<file path="src/rtl/jt7759_romfetch.sv">
// Byte-wide ROM responder for the ADPCM controller, backed by a 16-bit external memory
// through a one-word current buffer and an optional next-word prefetch buffer.
module jt7759_romfetch #(
  parameter int             MAW      = 22,
  parameter logic [MAW-1:0] OFFSET   = '0,
  parameter bit             PREFETCH = 1'b1
) (
  input  logic           clk,
  input  logic           rst_n,
  input  logic           rom_cs,
  input  logic [16:0]    rom_addr,
  input  logic           flush,
  output logic [7:0]     rom_data,
  output logic           rom_ok,
  output logic           mem_req,
  output logic [MAW-1:0] mem_addr,
  input  logic [15:0]    mem_data,
  input  logic           mem_ok
);

  typedef enum logic [1:0] {IDLE, FETCH, PREF, DROP} state_t;

  state_t         state_q, state_d;
  logic [15:0]    cur_tag_q, cur_tag_d, cur_word_q, cur_word_d;
  logic [15:0]    nxt_tag_q, nxt_tag_d, nxt_word_q, nxt_word_d;
  logic           cur_v_q, cur_v_d, nxt_v_q, nxt_v_d;
  logic           mem_req_q, mem_req_d;
  logic [MAW-1:0] mem_addr_q, mem_addr_d;
  logic [15:0]    mem_tag_q, mem_tag_d;

  logic [15:0] req_tag;
  logic        hit, nxt_match, launch;
  logic [15:0] launch_tag;

  assign req_tag   = rom_addr[16:1];
  assign hit       = rom_cs & cur_v_q & (cur_tag_q == req_tag);
  assign nxt_match = nxt_v_q & (nxt_tag_q == req_tag);
  assign rom_ok    = hit & ~flush;
  assign rom_data  = rom_addr[0] ? cur_word_q[15:8] : cur_word_q[7:0];
  assign mem_req   = mem_req_q;
  assign mem_addr  = mem_addr_q;

  always_comb begin
    state_d    = state_q;
    cur_tag_d  = cur_tag_q;
    cur_word_d = cur_word_q;
    cur_v_d    = cur_v_q;
    nxt_tag_d  = nxt_tag_q;
    nxt_word_d = nxt_word_q;
    nxt_v_d    = nxt_v_q;
    mem_req_d  = mem_req_q;
    mem_addr_d = mem_addr_q;
    mem_tag_d  = mem_tag_q;
    launch     = 1'b0;
    launch_tag = 16'h0;

    // A flush never aborts an external request: the in-flight word is drained and dropped.
    if (flush) begin
      cur_v_d = 1'b0;
      nxt_v_d = 1'b0;
      if (mem_req_q && !mem_ok) begin
        state_d = DROP;
      end else begin
        mem_req_d = 1'b0;
        state_d   = IDLE;
      end
    end else begin
      case (state_q)
        IDLE: begin
          if (rom_cs && !hit && nxt_match) begin
            cur_tag_d  = nxt_tag_q;
            cur_word_d = nxt_word_q;
            cur_v_d    = 1'b1;
            nxt_v_d    = 1'b0;
            if (PREFETCH && nxt_tag_q != 16'hffff) begin
              launch     = 1'b1;
              launch_tag = nxt_tag_q + 16'd1;
              state_d    = PREF;
            end
          end else if (rom_cs && !hit) begin
            launch     = 1'b1;
            launch_tag = req_tag;
            state_d    = FETCH;
          end else if (hit && PREFETCH && !nxt_v_q && cur_tag_q != 16'hffff) begin
            launch     = 1'b1;
            launch_tag = cur_tag_q + 16'd1;
            state_d    = PREF;
          end
        end
        FETCH: begin
          if (mem_ok) begin
            cur_tag_d  = mem_tag_q;
            cur_word_d = mem_data;
            cur_v_d    = 1'b1;
            mem_req_d  = 1'b0;
            state_d    = IDLE;
          end
        end
        PREF: begin
          // A request already waiting on the prefetched word takes it straight into cur.
          if (mem_ok) begin
            mem_req_d = 1'b0;
            state_d   = IDLE;
            if (rom_cs && req_tag == mem_tag_q) begin
              cur_tag_d  = mem_tag_q;
              cur_word_d = mem_data;
              cur_v_d    = 1'b1;
            end else begin
              nxt_tag_d  = mem_tag_q;
              nxt_word_d = mem_data;
              nxt_v_d    = 1'b1;
            end
          end
        end
        DROP: begin
          if (mem_ok) begin
            mem_req_d = 1'b0;
            state_d   = IDLE;
          end
        end
        default: state_d = IDLE;
      endcase
    end

    if (launch) begin
      mem_req_d  = 1'b1;
      mem_tag_d  = launch_tag;
      mem_addr_d = OFFSET + MAW'(launch_tag);
    end
  end

  always_ff @(posedge clk or negedge rst_n) begin
    if (!rst_n) begin
      state_q    <= IDLE;
      cur_tag_q  <= '0;
      cur_word_q <= '0;
      cur_v_q    <= 1'b0;
      nxt_tag_q  <= '0;
      nxt_word_q <= '0;
      nxt_v_q    <= 1'b0;
      mem_req_q  <= 1'b0;
      mem_addr_q <= '0;
      mem_tag_q  <= '0;
    end else begin
      state_q    <= state_d;
      cur_tag_q  <= cur_tag_d;
      cur_word_q <= cur_word_d;
      cur_v_q    <= cur_v_d;
      nxt_tag_q  <= nxt_tag_d;
      nxt_word_q <= nxt_word_d;
      nxt_v_q    <= nxt_v_d;
      mem_req_q  <= mem_req_d;
      mem_addr_q <= mem_addr_d;
      mem_tag_q  <= mem_tag_d;
    end
  end

endmodule

</file>
<file path="config.mk">
export PLATFORM = ihp-sg13g2
export DESIGN_NAME = jt7759_romfetch
export DESIGN_NICKNAME = d
export VERILOG_FILES = /design/src/rtl/jt7759_romfetch.sv
export SDC_FILE = /design/constraint.sdc
export NUM_CORES = 1
export LEC_CHECK = 0
export BUFFER_PORTS_ARGS = -buffer_cell sg13g2_buf_2
export CAP_MARGIN = 10
export CORE_ASPECT_RATIO = 0.8
export CORE_MARGIN = 20
export CORE_UTILIZATION = 45
export CTS_CLUSTER_SIZE = 7
export DETAILED_ROUTE_END_ITERATION = 6
export GPL_TIMING_DRIVEN = 0
export HOLD_SLACK_MARGIN = 0.06
export PLACE_DENSITY = 0.65
export SLEW_MARGIN = 10
export SYNTH_ARGS = -nofsm -noshare
export SYNTH_HDL_FRONTEND = slang
export SYNTH_SLANG_ARGS = --single-unit
</file>
<file path="constraint.sdc">
create_clock -name clk -period 2.2 [get_ports clk]
set_input_delay 0 -clock clk [delete_from_list [all_inputs] [get_ports clk]]
set_output_delay 0 -clock clk [all_outputs]
set_load 0.03 [all_outputs]
</file>
==> impl_metrics.csv, run 1 <==
group,metric,value,unit
global_routing,antenna_found_initial,0,
critical_path,cp_slowest_cell,"nor4_2",
global_routing,grt_start_max_net_pins,17,
detailed_routing,drtIter0Drc,231,
logic_synthesis,ys_seq_area_share,43.7,%
logic_synthesis,synth_top_area_share,43.7,%
detailed_routing,wl_metal3,10.6,mm
power_and_ir_drop,clkPwrFrac,24.6,%
placement,gp_congestion,0.513,
logic_synthesis,ys_ff_latch,85,
placement,post-dp-hpwl,16.2,mm
logic_synthesis,synth_most_common_cell,"mux2_1",
global_routing,grt_pass1_wl,31.9,mm
clock_tree,clockBufferDepth,2,
floorplan,num_rows,33,
finish,layout.nets,681,
critical_path,crit_path_max_fanout,8,
clock_tree,cts_made_buffers,17,
logic_synthesis,ys.flop_type,"dfrbpq_1",
clock_tree,htreeDepth,4,
detailed_routing,drt-metal2-wl,10.1,mm
sta,fin_crit_sh,93.3,%
logic_synthesis,syn-instance-count,502,
detailed_routing,vias,4153,
finish,antenna_cells,0,
sta,drv_fanout,1,
status,outcome,"complete, but fails checks",
detailed_routing,drc,0,
critical_path,slowest_delay,0.24,ns
finish,register_area,4160,µm²
finish,drive_above_1_share,17.3,%
finish,final_core_util,57.2,%
detailed_routing,first_pass_iters,4,
clock_tree,path_clk_slew,0.03,ns
critical_path,cp-start-kind,"flop",
critical_path,cp_num_buf_inv,5,
power_and_ir_drop,internal_power,4.96,mW
power_and_ir_drop,power,6.56,mW
logic_synthesis,synth_area,9540,µm²
detailed_routing,viasPerCell,6.37,
floorplan,die_w,203,µm
sta,hold_viol,0,
floorplan,start_util,47.1,%
sta,rsz0062_at_grt,"false",
sta,fmax,487,MHz
floorplan,io_pins,70,
power_and_ir_drop,p_per_area,567,nW/µm²
floorplan,die_h,170,µm
power_and_ir_drop,p_sw,1.60,mW
sta,worst_pin_slew,0.423,ns
power_and_ir_drop,peakVddDrop,10400,µV
placement,portBuffers,60,
clock_tree,clkSinkCount,85,
min_path,holdCritPathClass,"input port to flop",
global_routing,grt.total_usage,8.30,%
flow_run,max-cap-violations,0,
sta,drv_slew,0,
sta,slew_headroom,83.1,%
placement,place_ws,-0.0656,ns
power_and_ir_drop,comb_power_share,26.1,%
logic_synthesis,synth_area_leaders,"dfrbpq_1 (44%), mux2_1 (22%), xor2_1 (7.5%)",
finish,nFillCells,1059,
power_and_ir_drop,p_seq_share,49.3,%
sta,setup_violations,0,
detailed_routing,route.metal4.wl,372,µm
detailed_routing,wl,21.1,mm
finish,stdcell_area,11600,µm²
finish,area_growth_syn_to_layout,21.3,%
sta,skew,0.00774,ns
detailed_routing,post_drt_wl_per_cell,32.3,µm
detailed_routing,detail-route-antenna-nets,0,
critical_path,cp_data_required_time,2.38,ns
status,violations,"max-fanout violations",
critical_path,worstSetupEndpointType,"flop",
logic_synthesis,synth.largest_area_cell,"dfrbpq_1",
clock_tree,clockRootBuffer,"buf_8",
global_routing,overflow,0,
floorplan,tapCellCount,0,
logic_synthesis,synth_warnings,1,
sta,setup_slack,0.148,ns
critical_path,crit_family,"simple AND/OR/NAND/NOR gates",
floorplan,dieArea,34500,µm²
power_and_ir_drop,p_leak,625,nW
logic_synthesis,synth.avg_cell_area,19.0,µm²
clock_tree,clk_latency,0.30,ns
logic_synthesis,yosysUniqueCellTypes,34,
finish,multi_input_area,4820,µm²
critical_path,cp.arrival,2.23,ns
floorplan,core,20200,µm²
sta,whs,0.0971,ns
logic_synthesis,synth_common_cells,"mux2_1 (118), dfrbpq_1 (85), xor2_1 (49), buf_1 (28), nand2_1 (24)",
global_routing,grt_pass1_vias,4564,
critical_path,path_class,"flop to flop",
power_and_ir_drop,sw_frac_of_total,24.5,%
clock_tree,cts_tree,"built",
placement,place_area,10300,µm²
sta,min_period,2.05,ns
critical_path,path_cells,"buf_2 > nand4_1 > buf_1 > nor4_2 > nand3_1 > or3_1 > a21o_1 > nand2_2 > buf_8 > buf_8 > buf_2 > mux2_1",
[worst paths after layout]
path / cells past startpoint / slack (ns) / start / end
worst max register to register: 12 / 0.15 / nxt_tag_q[0] / mem_tag_q[10]
worst min register to register: 2 / 0.30 / cur_v_q / cur_v_q
worst min-delay path: 4 / 0.1 / rom_addr[15] / mem_tag_q[14]
max in group asynchronous: 5 / 1.42 / rst_n / nxt_word_q[7]
worst max-delay path: 12 / 0.15 / nxt_tag_q[0] / mem_tag_q[10]
min in group asynchronous: 2 / 0.11 / rst_n / mem_tag_q[4]
[cells by family after synthesis]
family / count (synthesis) / share of synthesized area [%]
mux: 118 / 22.4
buf+inv: 60 / 5.82
simple gates: 115 / 11.8
xor+xnor: 71 / 10.8
other cells: 1 / 0.0761
compound gates: 52 / 5.38
flops: 85 / 43.7
[final cells by class]
cell class / count / area share [%]
inverters: 12 / 0.580
clock inverters: 11 / 0.517
multi-input cells: 356 / 41.7
repair buffers: 117 / 10.2
tie cells: 6 / 0.376
flip-flops and latches: 85 / 36.0
clock buffers: 17 / 6.48
plain buffers: 48 / 4.22
[tightest hold or removal path, stage by stage]
cell and delay, ns:
buf_2 0.09, a21oi_1 0.09, o21ai_1 0.06, mux2_1 0.11
[registers in the layout, indices dropped and copies added (netlist names)]
signal	flops
cur_tag_q	16
cur_word_q	16
mem_tag_q	16
nxt_tag_q	16
nxt_word_q	16
state_q	2
cur_v_q	1
mem_req	1
nxt_v_q	1
[layout by cell type, fill, tap and decap left out, types with 10 or more instances in the layout]
cell type and instances:
nand2_1 24, nor3_1 20, xor2_1 49, xnor2_1 22, buf_1 56, buf_16 16, nor2_1 10, buf_2 78
a21oi_1 16, o21ai_1 22, dlygate4sd3_1 21, dfrbpq_1 85, nand3_1 10, inv_1 22, mux2_1 118
[stage by stage]
| stage | instances | TNS [ns] |
|---|---|---|
| 2_1_floorplan | 507 | 0 |
| 3_3_place_gp | 567 | 0 |
| 3_5_place_dp | 597 | -0.656 |
| 4_1_cts | 648 | 0 |
| 5_1_grt | 652 | 0 |
| 6_report | 652 | 0 |
[per-layer routing]
| layer | global-route usage [%] | share of wire, % |
|---|---|---|
| Metal5 | 0 | 0.043 |
| Metal3 | 15.1 | 50 |
| Metal4 | 0 | 1.8 |
| Metal2 | 18.5 | 48 |
[power by group through the flow]
| stage | combinational, mW | clock (mW) | sequential [mW] |
|---|---|---|---|
| 2_1_floorplan | 1.21 | 0 | 3.21 |
| 3_3_place_gp | 1.63 | 0 | 3.24 |
| 3_5_place_dp | 1.67 | 0 | 3.26 |
| 4_1_cts | 1.71 | 1.63 | 3.24 |
| 5_1_grt | 1.84 | 1.70 | 3.30 |
| 6_report | 1.71 | 1.61 | 3.24 |
[what timing repair did]
| action | in CTS | in global routing |
|---|---|---|
| setup buffers | 2 | 4 |
| endpoints found under the setup margin | 24 | 44 |
| hold buffers | 21 | 0 |
| endpoints found under the hold margin | 39 | 0 |
| gates resized for setup | 3 | 4 |
| pin swaps | 1 | 2 |
(Power assumes the default switching activity.)
==> run 2: changes to the inputs <==
BUFFER_PORTS_ARGS = default   (was -buffer_cell sg13g2_buf_2)
CAP_MARGIN = 20   (was 10)
DONT_BUFFER_PORTS = 1   (was default)
PLACE_DENSITY = default   (was 0.65)
==> impl_metrics.csv, run 2 (same netlist as run 1, synthesis figures left out) <==
group,metric,value,unit
status,outcome,"complete, but fails checks",
status,violations,"max-fanout violations",
floorplan,dieArea,34500,µm²
detailed_routing,first_pass_iters,4,
clock_tree,cts_tree,"built",
detailed_routing,detail-route-antenna-nets,0,
placement,post-dp-hpwl,14.8,mm
detailed_routing,vias,3964,
flow_run,max-cap-violations,0,
detailed_routing,drtIter0Drc,167,
placement,portBuffers,0,
clock_tree,clockRootBuffer,"buf_8",
sta,skew,0.0105,ns
sta,worst_pin_slew,0.559,ns
sta,setup_slack,0.128,ns
clock_tree,clk_latency,0.30,ns
finish,nFillCells,1047,
floorplan,die_w,203,µm
global_routing,grt_pass1_wl,30.7,mm
critical_path,rrSetupSlack,0.13,ns
power_and_ir_drop,peakVddDrop,4880,µV
critical_path,cp.arrival,2.25,ns
floorplan,tapCellCount,0,
sta,rsz0062_at_grt,"false",
finish,mostFrequentLayoutCell,"mux2_1",
global_routing,grt_start_max_net_pins,86,
power_and_ir_drop,p_leak,654,nW
critical_path,reg2regPathDepth,11,
critical_path,regToRegEndpoint,"cur_tag_q[14]",
sta,min_period,2.07,ns
global_routing,grt.total_usage,8.05,%
global_routing,antenna_found_initial,0,
clock_tree,clockBufferDepth,2,
detailed_routing,wl,20.4,mm
floorplan,start_util,47.1,%
floorplan,num_rows,33,
placement,gp_congestion,0.502,
sta,drv_fanout,2,
detailed_routing,drc,0,
clock_tree,clkSinkCount,85,
critical_path,endpoint,"cur_tag_q[14]",
min_path,holdCritPathClass,"input port to flop",
sta,hold_viol,0,
finish,layout_common_cells,"mux2_1 (118), dfrbpq_1 (85), xor2_1 (49)",
sta,slew_headroom,77.7,%
placement,place_ws,-0.0970,ns
sta,whs,0.123,ns
finish,drive_above_1_share,9.17,%
critical_path,cp_data_required_time,2.38,ns
sta,fin_crit_sh,94.2,%
power_and_ir_drop,p_per_area,578,nW/µm²
critical_path,r2r_start,"nxt_tag_q[13]",
sta,setup_violations,0,
floorplan,io_pins,70,
global_routing,overflow,0,
sta,drv_slew,0,
finish,layout.nets,618,
critical_path,worstSetupEndpointType,"flop",
detailed_routing,viasPerCell,6.73,
clock_tree,cts_made_buffers,17,
critical_path,crit_path_max_fanout,8,
finish,antenna_cells,0,
clock_tree,htreeDepth,4,
critical_path,crit_start,"nxt_tag_q[13]",
sta,fmax,483,MHz
critical_path,path_class,"flop to flop",
detailed_routing,post_drt_wl_per_cell,34.7,µm
floorplan,die_h,170,µm
critical_path,cp-start-kind,"flop",
floorplan,core,20200,µm²
global_routing,grt_pass1_vias,4191,
clock_tree,path_clk_slew,0.03,ns
finish,area_growth_syn_to_layout,17.0,%
-- run 2: changes by cell type in the layout (fill, tap and decap cells not counted) --
cell / before / now
buf_2: 78 / 18
buf_1: 56 / 40
dlygate4sd3_1: 21 / 34
buf_16: 16 / 17
buf_8: 8 / 7
nor4_1: 8 / 7
nor4_2: 5 / 6
-- run 2: through the flow --
stage | power [mW] | cell area, µm² | TNS [ns] | cells | util [%]
after floorplan | 4.42 | 9570 | 0 | 507 | -
after global placement | 4.71 | 9570 | 0 | 507 | 47.3
after detailed placement | 4.76 | 9690 | -0.749 | 523 | 47.9
after CTS | 6.44 | 11100 | 0 | 586 | 54.7
after global routing | 6.71 | 11200 | 0 | 589 | 55.1
final | 6.44 | 11200 | 0 | 589 | 55.1
-- run 2: what timing repair did --
item / 4_1_cts / 5_1_grt
setup buffers: 2 / 1
gates resized for setup: 4 / 5
hold buffers: 33 / 2
pin swaps: 1 / 2
setup endpoints to repair: 32 / 43
cloned: 0 / 0
hold endpoints to repair: 136 / 85
-- run 2: area by class of cell --
type	count	area (µm²)	share of cell area, %
Clock buffer	17	749	6.72
Clock inverter	11	59.9	0.537
Multi-Input combinational cell	356	4830	43.3
Timing Repair Buffer	54	751	6.73
Buffer	48	488	4.37
Tie cell	6	43.5	0.390
Inverter	12	67.1	0.602
Sequential cell	85	4160	37.3
-- run 2: per-layer routing --
metal | vias up | global-route usage, % | share of wire, % | routed length (µm)
Metal1 | 1982 | - | - | -
Metal3 | 85 | 14.2 | 49 | 10100
Metal4 | 2 | 0.0654 | 2.7 | 548
Metal2 | 1895 | 18.3 | 48 | 9790
Metal5 | - | 0 | 0.068 | 14
-- run 2: where the power goes --
part / internal (mW) / total (mW) / switching, mW
clock network: 1.10 / 1.62 / 0.512
logic: 0.855 / 1.52 / 0.664
registers: 2.92 / 3.31 / 0.387
total: 4.88 / 6.44 / 1.56
-- run 2: worst min path at each step --
| stage | from | endpoint | cells past startpoint |
|---|---|---|---|
| global placement | mem_ok | mem_req | 1 |
| floorplan | mem_ok | mem_req | 1 |
| global route | rom_cs | mem_tag_q[3] | 5 |
| finish | rom_addr[16] | mem_tag_q[15] | 4 |
| detailed placement | mem_ok | mem_req | 1 |
| CTS | rst_n | nxt_word_q[1] | 0 |
-- run 2: worst max-delay path: stages (launching register included) --
cell      delay (ns)
dfrbpq_1        0.17
buf_1           0.15
xor2_1          0.14
nor4_1          0.18
nand4_1         0.15
buf_2           0.14
or3_1           0.16
or4_1           0.20
a21oi_2         0.17
buf_8           0.13
buf_2           0.17
mux2_1          0.20
==> run 3: changes to the inputs <==
clock period = 2.1 ns   (was 2.2 ns; I/O delays follow)
==> impl_metrics.csv, run 3 (same netlist as run 1, synthesis figures left out) <==
group,metric,value,unit
status,outcome,"complete, but fails checks",
status,violations,"max-fanout violations",
clock_tree,htreeDepth,4,
placement,portBuffers,0,
floorplan,core,20200,µm²
global_routing,grt_start_max_net_pins,86,
clock_tree,clkSinkCount,85,
floorplan,die_w,203,µm
sta,drv_slew,0,
power_and_ir_drop,p_leak,648,nW
global_routing,overflow,0,
global_routing,antenna_found_initial,0,
critical_path,crit_path_max_fanout,8,
floorplan,tapCellCount,0,
detailed_routing,first_pass_iters,4,
detailed_routing,post_drt_wl_per_cell,34.7,µm
finish,drive_above_1_share,11.8,%
finish,layout.nets,622,
min_path,whs_endpoint,"mem_tag_q[15]",
min_path,whs_path_depth,4,
detailed_routing,drtIter0Drc,217,
critical_path,path_class,"flop to flop",
power_and_ir_drop,peakVddDrop,5150,µV
sta,tns,0,ns
critical_path,path_cells,"buf_2 > nand4_1 > buf_2 > nor4_2 > nand3_1 > or3_1 > a21o_1 > nand2_2 > buf_8 > buf_8 > buf_2 > mux2_1",
critical_path,slowest_delay,0.22,ns
global_routing,grt.total_usage,8.08,%
critical_path,worstSetupEndpointType,"flop",
detailed_routing,drc,0,
sta,worst_pin_slew,0.559,ns
finish,area_growth_syn_to_layout,18.1,%
sta,fmax,494,MHz
floorplan,num_rows,33,
clock_tree,cts_made_buffers,17,
sta,drv_fanout,2,
detailed_routing,viasPerCell,6.69,
min_path,worstHoldStart,"rom_addr[16]",
global_routing,grt_pass1_vias,4193,
detailed_routing,detail-route-antenna-nets,0,
clock_tree,clk_latency,0.30,ns
flow_run,max-cap-violations,0,
critical_path,cp_slowest_cell,"nor4_2",
floorplan,start_util,47.1,%
power_and_ir_drop,p_per_area,602,nW/µm²
global_routing,grt_pass1_wl,30.8,mm
clock_tree,path_clk_slew,0.03,ns
sta,min_period,2.03,ns
placement,place_area,9690,µm²
critical_path,cp.arrival,2.21,ns
critical_path,cp_num_buf_inv,5,
clock_tree,clockRootBuffer,"buf_8",
critical_path,rrSetupSlack,0.07,ns
sta,fin_crit_sh,96.5,%
critical_path,regToRegEndpoint,"mem_tag_q[11]",
finish,nFillCells,1045,
finish,stdcell_area,11300,µm²
critical_path,cpMostUsedCell,"buf_2",
min_path,holdCritPathClass,"input port to flop",
critical_path,cp-start-kind,"flop",
placement,gp_congestion,0.502,
clock_tree,cts_tree,"built",
critical_path,cp_data_required_time,2.28,ns
finish,layout_common_cells,"mux2_1 (118), dfrbpq_1 (74), xor2_1 (49)",
finish,mostFrequentLayoutCell,"mux2_1",
critical_path,crit_cells,12,
sta,hold_viol,0,
detailed_routing,vias,3966,
sta,slew_headroom,77.7,%
sta,skew,0.00846,ns
critical_path,r2r_start,"nxt_tag_q[0]",
sta,setup_violations,0,
placement,post-dp-hpwl,14.8,mm
finish,antenna_cells,0,
floorplan,die_h,170,µm
critical_path,reg2regPathDepth,12,
detailed_routing,wl,20.6,mm
clock_tree,clockBufferDepth,2,
floorplan,io_pins,70,
floorplan,dieArea,34500,µm²
critical_path,crit_family,"simple AND/OR/NAND/NOR gates",
==> run 3: cell count changes in the layout (fill, tap and decap cells not counted) <==
cell / before / now
dfrbpq_1: 85 / 74
dfrbpq_2: 0 / 11
buf_4: 3 / 6
nor4_1: 7 / 5
nor4_2: 6 / 8
buf_1: 40 / 41
buf_2: 18 / 17
buf_8: 7 / 8
==> run 3: report_power, final <==
group          total (mW)  switching [mW]  internal (mW)
clock network        1.70           0.542           1.16
registers            3.48           0.405           3.07
logic                1.61           0.708          0.901
total                6.79            1.65           5.13
==> run 3: per-stage QoR <==
stage | worst slack, ns | instances | util [%] | power [mW] | hold slack [ns]
5_1_grt | -0.0227 | 593 | 55.7 | 7.06 | 0.140
3_5_place_dp | -0.197 | 523 | 47.9 | 4.99 | 0.0908
6_report | 0.0739 | 593 | 55.7 | 6.79 | 0.123
4_1_cts | 0.00458 | 588 | 54.9 | 6.75 | -0.133
2_1_floorplan | 0.451 | 507 | - | 4.63 | 0.0794
3_3_place_gp | -0.0164 | 507 | 47.3 | 4.94 | 0.0987
==> run 3: timing repair <==
item,CTS,global route
hold buffers,33,2
setup buffers,4,3
pin swaps,2,4
setup endpoints to repair,55,54
resized for setup,8,17
hold endpoints to repair,136,85
==> run 3: how the worst max path moves through the flow <==
stage | endpoint | slack, ns | from
3_3_place_gp | nxt_tag_q[13] | -0.02 | mem_tag_q[5]
3_5_place_dp | mem_tag_q[9] | -0.20 | cur_tag_q[4]
6_report | mem_tag_q[11] | 0.07 | nxt_tag_q[0]
5_1_grt | mem_tag_q[11] | -0.02 | nxt_tag_q[0]
2_1_floorplan | cur_tag_q[12] | 0.45 | nxt_tag_q[0]
4_1_cts | nxt_tag_q[11] | 0.005 | mem_tag_q[15]
==> run 3: cell type report <==
class	instances	area, µm²	area share, %
Timing Repair Buffer	58	815	7.23
Clock buffer	17	749	6.65
Buffer	48	490	4.35
Clock inverter	11	59.9	0.532
Sequential cell	85	4180	37.1
Tie cell	6	43.5	0.387
Inverter	12	67.1	0.596
Multi-Input combinational cell	356	4860	43.1
==> run 3: tightest hold or removal path, cell delays in order <==
cell	delay (ns)
buf_2	0.09
a22oi_1	0.09
o21ai_1	0.09
mux2_1	0.12
==> run 3: metal layers <==
metal	track usage (%)	wire length (µm)
Metal4	0.0654	531
Metal3	14.3	10100
Metal5	0	25
Metal2	18.5	9960
